**config.mk**
```make
export PLATFORM = asap7
export DESIGN_NAME = instr_fetch_unit
export DESIGN_NICKNAME = d
export VERILOG_FILES = /design/src/rtl/instr_fetch_unit.sv
export SDC_FILE = /design/constraint.sdc
export NUM_CORES = 1
export LEC_CHECK = 0
export BUFFER_PORTS_ARGS = -buffer_cell BUFx2_ASAP7_75t_R
export CAP_MARGIN = 20
export CORE_MARGIN = 1
export CORE_UTILIZATION = 28
export CORNER = BC
export DETAILED_ROUTE_END_ITERATION = 12
export PLACE_DENSITY = 0.44
export SYNTH_ARGS = -nofsm -noshare
export SYNTH_HDL_FRONTEND = slang
export SYNTH_SLANG_ARGS = --single-unit
export TNS_END_PERCENT = 50
```
**constraint.sdc**
```tcl
# times in ps, capacitances in fF
create_clock -name clk -period 380 [get_ports clk]
set_input_delay 76 -clock clk [delete_from_list [all_inputs] [get_ports clk]]
set_output_delay 76 -clock clk [all_outputs]
set_load 2 [all_outputs]
```
**src/rtl/instr_fetch_unit.sv**
```systemverilog
// Instruction fetch unit: single-outstanding memory requester feeding a
// 2-entry prefetch queue of {pc+4, instr}, with branch redirect/flush.
module instr_fetch_unit (
  input  logic        clk,
  input  logic        Reset,
  output logic        imem_req,
  output logic [31:0] imem_addr,
  input  logic        imem_rdy,
  input  logic [31:0] imem_data,
  input  logic        br_taken,
  input  logic [31:0] br_target,
  input  logic        id_ready,
  output logic        if_valid,
  output logic [31:0] if_instr,
  output logic [31:0] if_pc4,
  output logic [1:0]  q_count,
  output logic [1:0]  dbg_state
);

  typedef enum logic [1:0] {
    S_IDLE = 2'd0,
    S_WAIT = 2'd1,
    S_DROP = 2'd2
  } state_t;

  state_t      state, state_nxt;
  logic [31:0] fetch_pc, fetch_pc_nxt;
  logic [31:0] req_addr, req_addr_nxt;
  logic [31:0] q_pc4   [2];
  logic [31:0] q_instr [2];
  logic        rd_ptr, wr_ptr;
  logic [1:0]  count;
  logic        push, pop, has_slot;
  logic [31:0] resp_pc4;

  // Handshake: imem_req stays high with imem_addr stable until imem_rdy is
  // seen at a rising edge; a pop happens whenever if_valid && id_ready.
  assign pop      = if_valid & id_ready;
  assign has_slot = (count != 2'd2) | pop;
  assign resp_pc4 = req_addr + 32'd4;

  always_comb begin
    state_nxt    = state;
    fetch_pc_nxt = fetch_pc;
    req_addr_nxt = req_addr;
    push         = 1'b0;
    case (state)
      S_IDLE: begin
        if (!br_taken && has_slot) begin
          state_nxt    = S_WAIT;
          req_addr_nxt = fetch_pc;
        end
      end
      S_WAIT: begin
        if (imem_rdy) begin
          state_nxt = S_IDLE;
          if (!br_taken) begin
            push         = 1'b1;
            fetch_pc_nxt = resp_pc4;
          end
        end else if (br_taken) begin
          state_nxt = S_DROP;
        end
      end
      S_DROP: begin
        if (imem_rdy && !br_taken) state_nxt = S_IDLE;
      end
      default: state_nxt = S_IDLE;
    endcase
    // A redirect always wins over the sequential next fetch address.
    if (br_taken) fetch_pc_nxt = {br_target[31:2], 2'b00};
  end

  always_ff @(posedge clk or negedge Reset) begin
    if (!Reset) begin
      state    <= S_IDLE;
      fetch_pc <= 32'd0;
      req_addr <= 32'd0;
    end else begin
      state    <= state_nxt;
      fetch_pc <= fetch_pc_nxt;
      req_addr <= req_addr_nxt;
    end
  end

  always_ff @(posedge clk or negedge Reset) begin
    if (!Reset) begin
      count  <= 2'd0;
      rd_ptr <= 1'b0;
      wr_ptr <= 1'b0;
      for (int i = 0; i < 2; i++) begin
        q_pc4[i]   <= 32'd0;
        q_instr[i] <= 32'd0;
      end
    end else if (br_taken) begin
      count  <= 2'd0;
      rd_ptr <= 1'b0;
      wr_ptr <= 1'b0;
    end else begin
      if (push) begin
        q_pc4[wr_ptr]   <= resp_pc4;
        q_instr[wr_ptr] <= imem_data;
        wr_ptr          <= ~wr_ptr;
      end
      if (pop) rd_ptr <= ~rd_ptr;
      count <= count + {1'b0, push} - {1'b0, pop};
    end
  end

  assign imem_req  = (state != S_IDLE);
  assign imem_addr = req_addr;
  assign if_valid  = (count != 2'd0);
  assign if_instr  = if_valid ? q_instr[rd_ptr] : 32'd0;
  assign if_pc4    = if_valid ? q_pc4[rd_ptr] : 32'd0;
  assign q_count   = count;
  assign dbg_state = state;

endmodule

```
==> summary.md, run 1 <==
| Metric | Value |
|---|---|
| Share of cells above drive strength 1 | `31.2%` |
| Area delta synth->final | `20.3%` |
| Inst Count DP | `1486` |
| Final setup margin | `63.6 ps` |
| M2 Track Usage GR | `17.9%` |
| PortBufs | `168` |
| Status | `complete, no violations` |
| Cts hold-fix bufs | `0` |
| Final worst-path cycle share | `83.3%` |
| Worst Setup End Kind | `output port` |
| ANT nets after route | `0` |
| Reg2Reg Depth | `5` |
| M4 Usage GRT | `2.67%` |
| Fin. max-slew vios | `0` |
| Startpoint types | `register` |
| Peak supply drop | `3970 uV` |
| Syn avg cell area | `0.147 um2` |
| Sequential-to-total area share from yosys stat | `51.1%` |
| First-pass GRT wire length | `5520 um` |
| Cells after Synth | `1001` |
| Post-synth top area cell | `DFFASRHQNx1` |
| Fin crit period | `316 ps` |
| Post_cts resized | `0` |
| Total core area | `518 um2` |
| Post-CTS Setup Bufs | `0` |
| Slowest cell on crit path | `DFFASRHQNx1` |
| FF+latch count, synth | `198` |
| Largest net degree at the start of global routing | `65` |
| Worst r2r src | `imem_addr[2]$_DFFE_PN0P_` |
| Normalized max-slew margin | `33.8%` |
| Yosys warnings | `1` |
| R2r endpoint | `q_pc4[31]$_DFFE_PN0P_` |
| CP top delay family | `flip-flops` |
| Grt peak-use layer | `M2` |
| Clock buffer depth | `2` |
| FMAX | `3160 MHz` |
| Hold Fails Final Rpt | `0` |
| Power Density | `19400 mW/mm2` |
| CTS clock-pin slew for the worst setup and hold paths | `11 ps` |
| CP Class | `reg -> out` |
| WL/cell | `2.46 um` |
| Clk Latency, worst-skew pair | `65 ps` |
| Worst-margin pin slew | `212 ps` |
| I/O Pins | `171` |
| M3 Usage GRT | `13.8%` |
| CTS tree | `done` |
| Fill cells | `2591` |
| Final setup TNS | `0 ps` |
| DP HPWL | `2460 um` |
| Total gr overflow | `0` |
| Gpl congestion | `0.537` |
| CP Buf/Inv Count | `2` |
| Worst path arrival time | `240 ps` |
| Root Buffer Master | `BUFx8` |
| Max Cap Violations | `0` |
| Die area | `620 um2` |
| Synth area leaders | `DFFASRHQNx1 (51%), AO21x1 (7.6%), NAND2x1 (6.4%)` |
| Synth Cell Area | `147 um2` |
| DRC Markers | `0` |
| Synth unique cells | `28` |
| Reg2Reg Setup Slack | `89 ps` |
| Clk_skew | `6.34 ps` |
| Total GRT Usage | `7.39%` |
| # clock sinks | `198` |
| Hold Crit Class | `in -> async` |
| Starting DRT DRC Count | `238` |
| DRT Pass-1 Iters | `4` |
| Final nets | `1406` |
| Antenna cell count | `0` |
| Worst slack, placed | `69.4 ps` |
| Vias/cell | `6.81` |
| Chip Height | `24.9 um` |
| Pwr Total | `3.43 mW` |
| Leakage | `86.1 nW` |
| Die width | `24.9 um` |
| Unrepaired setup endpoints after global routing | `false` |
| Largest stage delay, worst path | `58 ps` |
| Setup violators final | `0` |
| TritonCTS Buffers | `17` |
| Post-synth top area share | `51.1%` |
| Placement Rows | `84` |
| Worst Path Required | `304 ps` |
| Drt total wl | `3730 um` |
| Final cell count without fillers | `1517` |
| Vias | `10300` |
| Vias in the first global route | `9362` |
| Initial Util | `28.3%` |
| Critical Path, Cell by Cell | `NAND2x1 -> BUFx3 -> OA211x2 -> BUFx2` |
| Max H-tree Level | `4` |
| CP max FO | `39` |
## routing by layer
| metal | vias up | wire (um) | share of wire, % |
|---|---|---|---|
| M1 | 3802 | - | - |
| M2 | 6001 | 1660 | 45 |
| M3 | 425 | 1720 | 46 |
| M4 | 97 | 249 | 6.7 |
| M5 | 0 | 104 | 2.8 |
| M6 | 0 | 0 | 0 |
| M7 | - | 0 | 0 |
## where the power goes
| group | internal, mW | switching [mW] | total [mW] |
|---|---|---|---|
| logic | 0.605 | 0.572 | 1.18 |
| clock network | 0.472 | 0.340 | 0.813 |
| registers | 1.18 | 0.252 | 1.44 |
## layout by cell type, fill, tap and decap left out, types with 2 or more instances in the layout
master	count
BUFx16f	16
AND2x2	66
INVx4	2
NAND2x1	108
OR4x1	19
TIEHIx1	198
XNOR2x1	3
INVx5	5
XNOR2x2	14
INVx3	2
BUFx2	169
AND3x1	4
BUFx12	2
OA21x2	46
NOR3x1	2
AND4x1	2
BUFx3	17
INVx1	104
NOR2x1	98
OA211x2	67
AOI21x1	3
AO21x1	127
BUFx8	2
OR3x1	16
DFFASRHQNx1	198
OAI21x1	7
AO221x1	29
BUFx6f	8
OR5x1	9
## final cells by class
cell class | instances | area, um2 | share of cell area [%]
tap | 168 | 4.90 | 2.77
timing repair buffer | 193 | 14.9 | 8.45
clock inverter | 9 | 0.831 | 0.470
clock buffer | 22 | 6.09 | 3.45
multi-input combinational | 625 | 61.6 | 34.9
inverter | 104 | 4.55 | 2.58
tie | 198 | 8.66 | 4.90
sequential | 198 | 75.1 | 42.5
## registers in the layout, summed over array words and instances, names as in the netlist
| register | flops |
|---|---|
| wr_ptr | 1 |
| fetch_pc | 32 |
| q_pc4 | 64 |
| dbg_state | 2 |
| q_count | 2 |
| imem_addr | 32 |
| q_instr | 64 |
| rd_ptr | 1 |
## cells by family after synthesis
| group | after synthesis | share of synthesized area, % |
|---|---|---|
| xor gates and xnor gates | 18 | 2.00 |
| DFF | 198 | 51.1 |
| and+or+nand+nor | 326 | 19.9 |
| other | 1 | 0.0298 |
| AOI/OAI and AO/OA | 281 | 20.0 |
| buffers and inverters | 177 | 6.95 |
## worst max path at each step
stage,from,end,slack (ps),depth (start not counted)
3_5_place_dp,br_taken,q_pc4[63]$_DFFE_PN0P_,69,7
6_report,q_count[0]$_DFF_PN0_,if_pc4[11],64,4
3_3_place_gp,br_taken,q_pc4[63]$_DFFE_PN0P_,70,7
2_1_floorplan,br_taken,q_instr[32]$_DFFE_PN0P_,131,8
4_1_cts,q_count[0]$_DFF_PN0_,if_pc4[18],57,4
5_1_grt,q_count[0]$_DFF_PN0_,if_pc4[10],50,4
## Yosys cell counts
cell	instances
AND2x2	67
AND3x1	4
AND4x1	2
AO21x1	127
AO221x1	29
AO31x2	1
AOI21x1	3
BUFx2	64
BUFx3	4
BUFx4f	3
BUFx6f	2
DFFASRHQNx1	198
INVx1	104
NAND2x1	108
NOR2x1	98
NOR3x1	2
OA211x2	67
OA21x2	46
OAI21x1	7
OAI22x1	1
OR2x2	1
OR3x1	16
OR4x1	19
OR5x1	9
TIEHIx1	1
XNOR2x1	3
XNOR2x2	14
XOR2x2	1
## metrics by stage
step           cell area (um2)  hold slack [ps]  utilization [%]
2_1_floorplan              155             36.9                -
3_3_place_gp               170             38.7             32.8
3_5_place_dp               170             38.8             32.8
4_1_cts                    177             17.9             34.1
5_1_grt                    177             18.1             34.1
6_report                   177             22.1             34.1
Note: power is estimated with default switching activity, not from simulation.
==> run 2, diff against run 1 <==
Settings changed: ABC_AREA set to 1, PLACE_DENSITY 0.44 to 0.45.
Clock period 380 ps to 288 ps, I/O delays scaled along.
==> run 2 against run 1 <==
  * Count of clock-buffer cells in the layout increased by 1
  * Final area increased by 6.4%
  * Power increased by 70%
  * Core utilization decreased by 0.18 points
  * Synthesized cell count increased by 11%
  * Worst setup slack got worse by 53 ps
  * Largest cell class unchanged
  * Sequential share of layout area decreased by 2.6 points
  * Sequential power increased by 40%
  * Final cell count increased by 8.5%
  * Largest power group is now combinational cells
  * First-iteration DRC count decreased by 11%
  * Clock power increased by 39%
==> summary.md, run 2 <==
| Metric | Value |
|---|---|
| Reg2Reg Depth | `6 (was 5)` |
| CP max FO | `32 (was 39)` |
| Reg2Reg Setup Slack | `57 ps (was 89 ps)` |
| Worst-margin pin slew | `115 ps (was 212 ps)` |
| Worst slack, placed | `41.6 ps (was 69.4 ps)` |
| Clk Latency, worst-skew pair | `65 ps (about the same)` |
| Starting DRT DRC Count | `211 (was 238)` |
| Chip Height | `25.6 um (was 24.9 um)` |
| Total gr overflow | `0 (unchanged)` |
| Fin. max-slew vios | `0 (unchanged)` |
| WL/cell | `2.28 um (was 2.46 um)` |
| Final cell count without fillers | `1646 (was 1517)` |
| CTS tree | `done (unchanged)` |
| R2r endpoint | `q_pc4[58]$_DFFE_PN0P_ (was q_pc4[31]$_DFFE_PN0P_)` |
| Cells after Synth | `1108 (was 1001)` |
| M3 wire len | `1740 um (was 1720 um)` |
| Drt total wl | `3750 um (was 3730 um)` |
| Post-synth top area cell | `DFFASRHQNx1 (unchanged)` |
| Total cell area at the placement stage | `180 um2 (was 170 um2)` |
| Final setup margin | `10.6 ps (was 63.6 ps)` |
| Final worst-path cycle share | `96.3%` |
| # clock sinks | `198 (unchanged)` |
| Share of cells above drive strength 1 | `25.7% (was 31.2%)` |
| Startpoint types | `register (unchanged)` |
| Gpl congestion | `0.556 (was 0.537)` |
| Total core area | `554 um2 (was 518 um2)` |
| Placement Rows | `87 (was 84)` |
| Final nets | `1529 (was 1406)` |
| Hold Path Stages | `2` |
| Final setup TNS | `0 ps (unchanged)` |
| Final Util | `33.9% (was 34.1%)` |
| Setup violators final | `0 (unchanged)` |
| Worst path arrival time | `220 ps (was 240 ps)` |
| ANT nets after route | `0 (unchanged)` |
| M4 WL | `290 um (was 249 um)` |
| Synth top cells by count | `NOR2x1 (199), DFFASRHQNx1 (198), INVx1 (171) (was DFFASRHQNx1 (198), AO21x1 (127), NAND2x1 (108))` |
| Area delta synth->final | `20.2% (was 20.3%)` |
| Initial Util | `28.2% (was 28.3%)` |
| Vias | `10600 (was 10300)` |
| Most frequent cells in the layout | `NOR2x1 (198), DFFASRHQNx1 (198), TIEHIx1 (198) (was DFFASRHQNx1 (198), TIEHIx1 (198), BUFx2 (169))` |
| DRT Pass-1 Iters | `4 (unchanged)` |
| Worst Setup End Kind | `output port (unchanged)` |
| Normalized max-slew margin | `64.1% (was 33.8%)` |
| TritonCTS Buffers | `17 (unchanged)` |
| Max Cap Violations | `0 (unchanged)` |
| FF+latch count, synth | `198 (unchanged)` |
| Xor/xnor share of the synthesized area | `2.46% (was 2.00%)` |
| Status | `complete, no violations (unchanged)` |
| Worst r2r src | `imem_addr[2]$_DFFE_PN0P_ (unchanged)` |
| Hold_sp | `imem_data[10]` |
| Final Instance Area | `188 um2 (was 177 um2)` |
| FMAX | `3600 MHz` |
| Simple-Gate Fraction of Synth Area | `18.5% (was 19.9%)` |
| I/O Pins | `171 (unchanged)` |
| DP HPWL | `2680 um (was 2460 um)` |
| Yosys warnings | `1 (unchanged)` |
| Hold Crit Class | `in -> reg (was in -> async)` |
| Die width | `25.6 um (was 24.9 um)` |
| Syn avg cell area | `0.141 um2 (was 0.147 um2)` |
| Compound-Gate Fraction of Synth Area | `22.3% (was 20.0%)` |
| Die area | `657 um2 (was 620 um2)` |
| Post-synth ARST share | `100% (unchanged)` |
| First-pass GRT wire length | `5650 um (was 5520 um)` |
| Unrepaired setup endpoints after global routing | `true (was false)` |
| Vias/cell | `6.43 (was 6.81)` |
| Hold Slack | `4.15 ps (was 22.1 ps)` |
| Post-synth top area share | `48.0% (was 51.1%)` |
| CTS clock-pin slew for the worst setup and hold paths | `12 ps (was 11 ps)` |
| Antenna cell count | `0 (unchanged)` |
| Fin crit period | `277 ps` |
| Synth unique cells | `27 (was 28)` |
| Peak supply drop | `5830 uV (was 3970 uV)` |
| Power Density | `30900 mW/mm2 (was 19400 mW/mm2)` |
| Largest registers | `q_instr (64), q_pc4 (64) (unchanged)` |
| Area of the multi-input gates | `67.7 um2 (was 61.6 um2)` |
| Largest family of logic cells by synthesized area | `compound AO/OA/AOI/OAI gates (unchanged)` |
| Root Buffer Master | `BUFx8 (unchanged)` |
| Synth Cell Area | `156 um2 (was 147 um2)` |
| Hold endpoint | `q_instr[42]$_DFFE_PN0P_` |
| Clock buffer depth | `2 (unchanged)` |
| Inst Count DP | `1607 (was 1486)` |
| Synth area leaders | `DFFASRHQNx1 (48%), NOR2x1 (11%), AO21x1 (6.8%) (was DFFASRHQNx1 (51%), AO21x1 (7.6%), NAND2x1 (6.4%))` |
| Max H-tree Level | `4 (unchanged)` |
| Vias in the first global route | `9871 (was 9362)` |
| Pwr Total | `5.82 mW (was 3.43 mW)` |
| Count leader, synth | `NOR2x1 (was DFFASRHQNx1)` |
| PortBufs | `168 (unchanged)` |
| Post-synthesis adder-cell area fraction | `0% (unchanged)` |
| Sequential-to-total area share from yosys stat | `48.0% (was 51.1%)` |
| Worst Path Required | `230 ps (was 304 ps)` |
| Largest net degree at the start of global routing | `49 (was 65)` |
| Total GRT Usage | `7.12% (was 7.39%)` |
| CP Class | `reg -> out (unchanged)` |
| Post-synth top flop | `DFFASRHQNx1 (unchanged)` |
| M2 WL | `1630 um (was 1660 um)` |
| Hold Fails Final Rpt | `0 (unchanged)` |
| DRC Markers | `0 (unchanged)` |
| FF/Latch Area | `75.1 um2 (unchanged)` |
| Fill cells | `2792 (was 2591)` |
| Leakage | `88.7 nW (was 86.1 nW)` |
| Clk_skew | `9.51 ps (was 6.34 ps)` |
[run 2: changes by cell type in the layout (fill, tap and decap cells not counted), moves of 28 or more]
cell	previous run	this run
AOI21x1	3	42
AND2x2	66	8
OA211x2	67	39
OAI21x1	7	38
INVx1	104	171
NOR2x1	98	198
[run 2: logic make-up (layout without fill, tap and decap cells)]
logic type	Yosys count	in the layout
AO/OA/AOI/OAI	327	327
AND/OR/NAND/NOR	315	315
buffers and inverters	243	410
flip-flops	198	198
XOR/XNOR	24	24
other	1	198
[run 2: report_power, final]
group	total, mW	switching (mW)	leakage [nW]	internal [mW]
combinational	2.68	1.41	58.6	1.28
sequential	2.01	0.352	22.9	1.66
clock	1.13	0.444	7.19	0.682
[run 2: final cells by class]
| type | count | share of cell area (%) |
|---|---|---|
| well taps | 174 | 2.70 |
| inverters | 172 | 4.01 |
| clock buffers | 23 | 3.54 |
| repair buffers | 207 | 8.84 |
| multi-input cells | 666 | 36.0 |
| tie cells | 198 | 4.61 |
| flip-flops and latches | 198 | 39.9 |
| clock inverters | 8 | 0.372 |
[run 2: worst max-delay path, stage by stage (launching register included)]
cell and delay, ps:
DFFASRHQNx1 52, NAND2x2 18, BUFx10 24, OA21x2 20, OA21x2 16, BUFx2 15
[run 2: repair_timing]
item	in CTS	in global routing
pin swaps	0	2
setup buffers	3	1
endpoints found under the setup margin	55	37
hold endpoints to repair	5	0
hold buffers	4	0
gates resized for setup	3	2
[run 2: how the worst max path moves through the flow]
stage / cells after the start / start / slack [ps] / to
finish: 5 / q_count[1]$_DFF_PN0_ / 11 / if_pc4[23]
global route: 5 / q_count[1]$_DFF_PN0_ / -0.4 / if_pc4[29]
CTS: 5 / q_count[1]$_DFF_PN0_ / 0.4 / if_pc4[29]
floorplan: 5 / q_count[0]$_DFF_PN0_ / 78 / if_pc4[30]
detailed placement: 7 / imem_rdy / 42 / fetch_pc[4]$_DFFE_PN0P_
global placement: 7 / imem_rdy / 41 / fetch_pc[4]$_DFFE_PN0P_
[run 2: layer usage]
layer  part of all wire [%]  track usage [%]
M3                       46             13.6
M4                      7.7             3.05
M5                      2.4             1.66
M6                        0                0
M2                       43             16.7
M7                        0                0
==> run 3, diff against run 2 <==
Settings changed: CORE_UTILIZATION 28 to 42, PLACE_DENSITY 0.45 to 0.62.
==> run 3 against run 2 <==
  * The flow now finishes with violations (negative hold slack)
  * Sequential power about the same
  * Combinational power increased by 4%
  * Wire length shrank 9.5%
  * Global-route usage up 1.6 points
  * Die area fell by 31%
  * First-iteration DRC count increased by 2.8%
  * Hold slack worse by 4.4 ps
  * Non-clock buffer count down 3
  * Worst setup slack lost 3.8 ps
  * Power down 2.6%
  * Critical path type unchanged
  * Largest power group unchanged
==> summary.md, run 3 (synthesis gave the netlist of run 2 again) <==
| Metric | Value |
|---|---|
| Status | `complete, but fails checks (was complete, no violations)` |
| Failing checks | `negative hold slack` |
| Share of cells above drive strength 1 | `27.2% (was 25.7%)` |
| M3 wire len | `1610 um (was 1740 um)` |
| Cts hold-fix bufs | `0 (was 4)` |
| Hold Fails Final Rpt | `1 (was 0)` |
| Vias in the first global route | `9718 (was 9871)` |
| Worst Path Required | `230 ps (about the same)` |
| Inst Count DP | `1566 (was 1607)` |
| FF/Latch Area | `75.1 um2 (unchanged)` |
| Worst-margin pin slew | `129 ps (was 115 ps)` |
| PortBufs | `168 (unchanged)` |
| Hold Slack | `-0.263 ps (was 4.15 ps)` |
| CP max FO | `33 (was 32)` |
| CP Buf/Inv Count | `2 (unchanged)` |
| Initial Util | `42.4% (was 28.2%)` |
| First-pass GRT wire length | `5070 um (was 5650 um)` |
| Total GRT Usage | `8.73% (was 7.12%)` |
| I/O Pins | `171 (unchanged)` |
| Largest stage delay, worst path | `50 ps (was 52 ps)` |
| Root Buffer Master | `BUFx4 (was BUFx8)` |
| Max H-tree Level | `4 (unchanged)` |
| Largest net degree at the start of global routing | `93 (was 49)` |
| Total core area | `369 um2 (was 554 um2)` |
| Slowest cell on crit path | `DFFASRHQNx1 (unchanged)` |
| Grt peak-use layer | `M2 (unchanged)` |
| Peak supply drop | `6780 uV (was 5830 uV)` |
| Die area | `453 um2 (was 657 um2)` |
| Startpoint types | `register (unchanged)` |
| Leakage | `91.4 nW (was 88.7 nW)` |
| Chip Height | `21.3 um (was 25.6 um)` |
| Fill cells | `2016 (was 2792)` |
| Critical Path, Cell by Cell | `NAND2x2 -> BUFx10 -> OA21x2 -> OA21x2 -> BUFx2 (unchanged)` |
| Worst Setup End Kind | `output port (unchanged)` |
| M4 WL | `279 um (was 290 um)` |
| Worst slack, placed | `37.1 ps (was 41.6 ps)` |
| Gpl congestion | `0.555 (was 0.556)` |
| Normalized max-slew margin | `59.7% (was 64.1%)` |
| Final setup margin | `6.77 ps (was 10.6 ps)` |
| # clock sinks | `198 (unchanged)` |
| M4 Usage GRT | `2.51% (was 3.05%)` |
| Die width | `21.3 um (was 25.6 um)` |
| Most frequent cells in the layout | `NOR2x1 (198), DFFASRHQNx1 (198), TIEHIx1 (198) (unchanged)` |
| WL/cell | `2.10 um (was 2.28 um)` |
| Hold Crit Class | `in -> async (was in -> reg)` |
| M3 Usage GRT | `17.2% (was 13.6%)` |
| FMAX | `3560 MHz (was 3600 MHz)` |
| CP top delay family | `flip-flops (unchanged)` |
| ANT nets after route | `0 (unchanged)` |
| M2 WL | `1420 um (was 1630 um)` |
| Vias/cell | `6.58 (was 6.43)` |
| Power Density | `30200 mW/mm2 (was 30900 mW/mm2)` |
| DRT Pass-1 Iters | `4 (unchanged)` |
| Total cell area at the placement stage | `179 um2 (was 180 um2)` |
| Final Instance Area | `188 um2 (about the same)` |
| DP HPWL | `2280 um (was 2680 um)` |
| Starting DRT DRC Count | `217 (was 211)` |
| Placement Rows | `71 (was 87)` |
| Clock buffer depth | `2 (unchanged)` |
| Max Cap Violations | `0 (unchanged)` |
| Unrepaired setup endpoints after global routing | `true (unchanged)` |
| Final cell count without fillers | `1612 (was 1646)` |
| Final Util | `51.0% (was 33.9%)` |
| Clk Latency, worst-skew pair | `65 ps (about the same)` |
| Antenna cell count | `0 (unchanged)` |
| Area of the multi-input gates | `69.0 um2 (was 67.7 um2)` |
| Drt total wl | `3390 um (was 3750 um)` |
| Fin crit period | `281 ps (was 277 ps)` |
| Setup violators final | `0 (unchanged)` |
| Largest registers | `q_instr (64), q_pc4 (64) (unchanged)` |
| Final setup TNS | `0 ps (unchanged)` |
| Fin. max-slew vios | `0 (unchanged)` |
| Area delta synth->final | `20.1% (was 20.2%)` |
| Clk_skew | `4.52 ps (was 9.51 ps)` |
| DRC Markers | `0 (unchanged)` |
| Final worst-path cycle share | `97.6% (was 96.3%)` |
| Worst path arrival time | `224 ps (was 220 ps)` |
| Vias | `10600 (about the same)` |
| Final nets | `1526 (was 1529)` |
| CTS tree | `done (unchanged)` |
| TritonCTS Buffers | `17 (unchanged)` |
| CTS clock-pin slew for the worst setup and hold paths | `14 ps (was 12 ps)` |
| Total gr overflow | `0 (unchanged)` |
| CP Class | `reg -> out (unchanged)` |
| M2 Track Usage GR | `21.2% (was 16.7%)` |
| Worst path most repeated cell | `OA21x2 (unchanged)` |
| Pwr Total | `5.67 mW (was 5.82 mW)` |
run 3: cell type report:
cell class	count	share of cell area [%]
clock buffer	24	2.38
clock inverter	8	0.404
inverter	172	4.01
multi-input combinational	666	36.8
sequential	198	40.0
tap	142	2.20
tie	198	4.61
timing repair buffer	204	9.67
run 3: worst register-to-register path: cells and delay by family, from the launching register on:
family | cells | stage delay [ps]
flops | 1 | 47
simple gates | 4 | 125
compound gates | 1 | 15
buf+inv | 2 | 44
run 3: power by group:
group	switching (mW)	total, mW	internal, mW	leakage (nW)
clock	0.392	0.837	0.445	4.76
combinational	1.43	2.80	1.37	63.7
sequential	0.377	2.03	1.65	22.9
total	2.20	5.67	3.47	91.4
run 3: final timing paths:
kind | start | endpoint | slack [ps] | depth (start not counted)
min | Reset | q_instr[55]$_DFFE_PN0P_ | -0.3 | 1
max reg2reg | dbg_state[1]$_DFFE_PN0P_ | q_instr[15]$_DFFE_PN0P_ | 41 | 7
min in group clk | br_target[21] | fetch_pc[21]$_DFFE_PN0P_ | 4 | 3
max | q_count[1]$_DFF_PN0_ | if_pc4[25] | 7 | 5
min reg2reg | fetch_pc[2]$_DFFE_PN0P_ | imem_addr[2]$_DFFE_PN0P_ | 46 | 2
max in group asynchronous | Reset | fetch_pc[19]$_DFFE_PN0P_ | 197 | 2
run 3: layer usage:
metal | up-vias | part of all wire [%]
M1 | 4010 | -
M2 | 5972 | 42
M3 | 526 | 47
M4 | 104 | 8.2
M5 | 0 | 2.5
M6 | 0 | 0
M7 | - | 0
run 3: what timing repair did:
action                                  4_1_cts  5_1_grt
setup buffers                                 2        5
cloned                                        0        7
pin swaps                                     1       22
endpoints found under the setup margin       64       54
gates resized for setup                       3       31
endpoints found under the hold margin         0        0
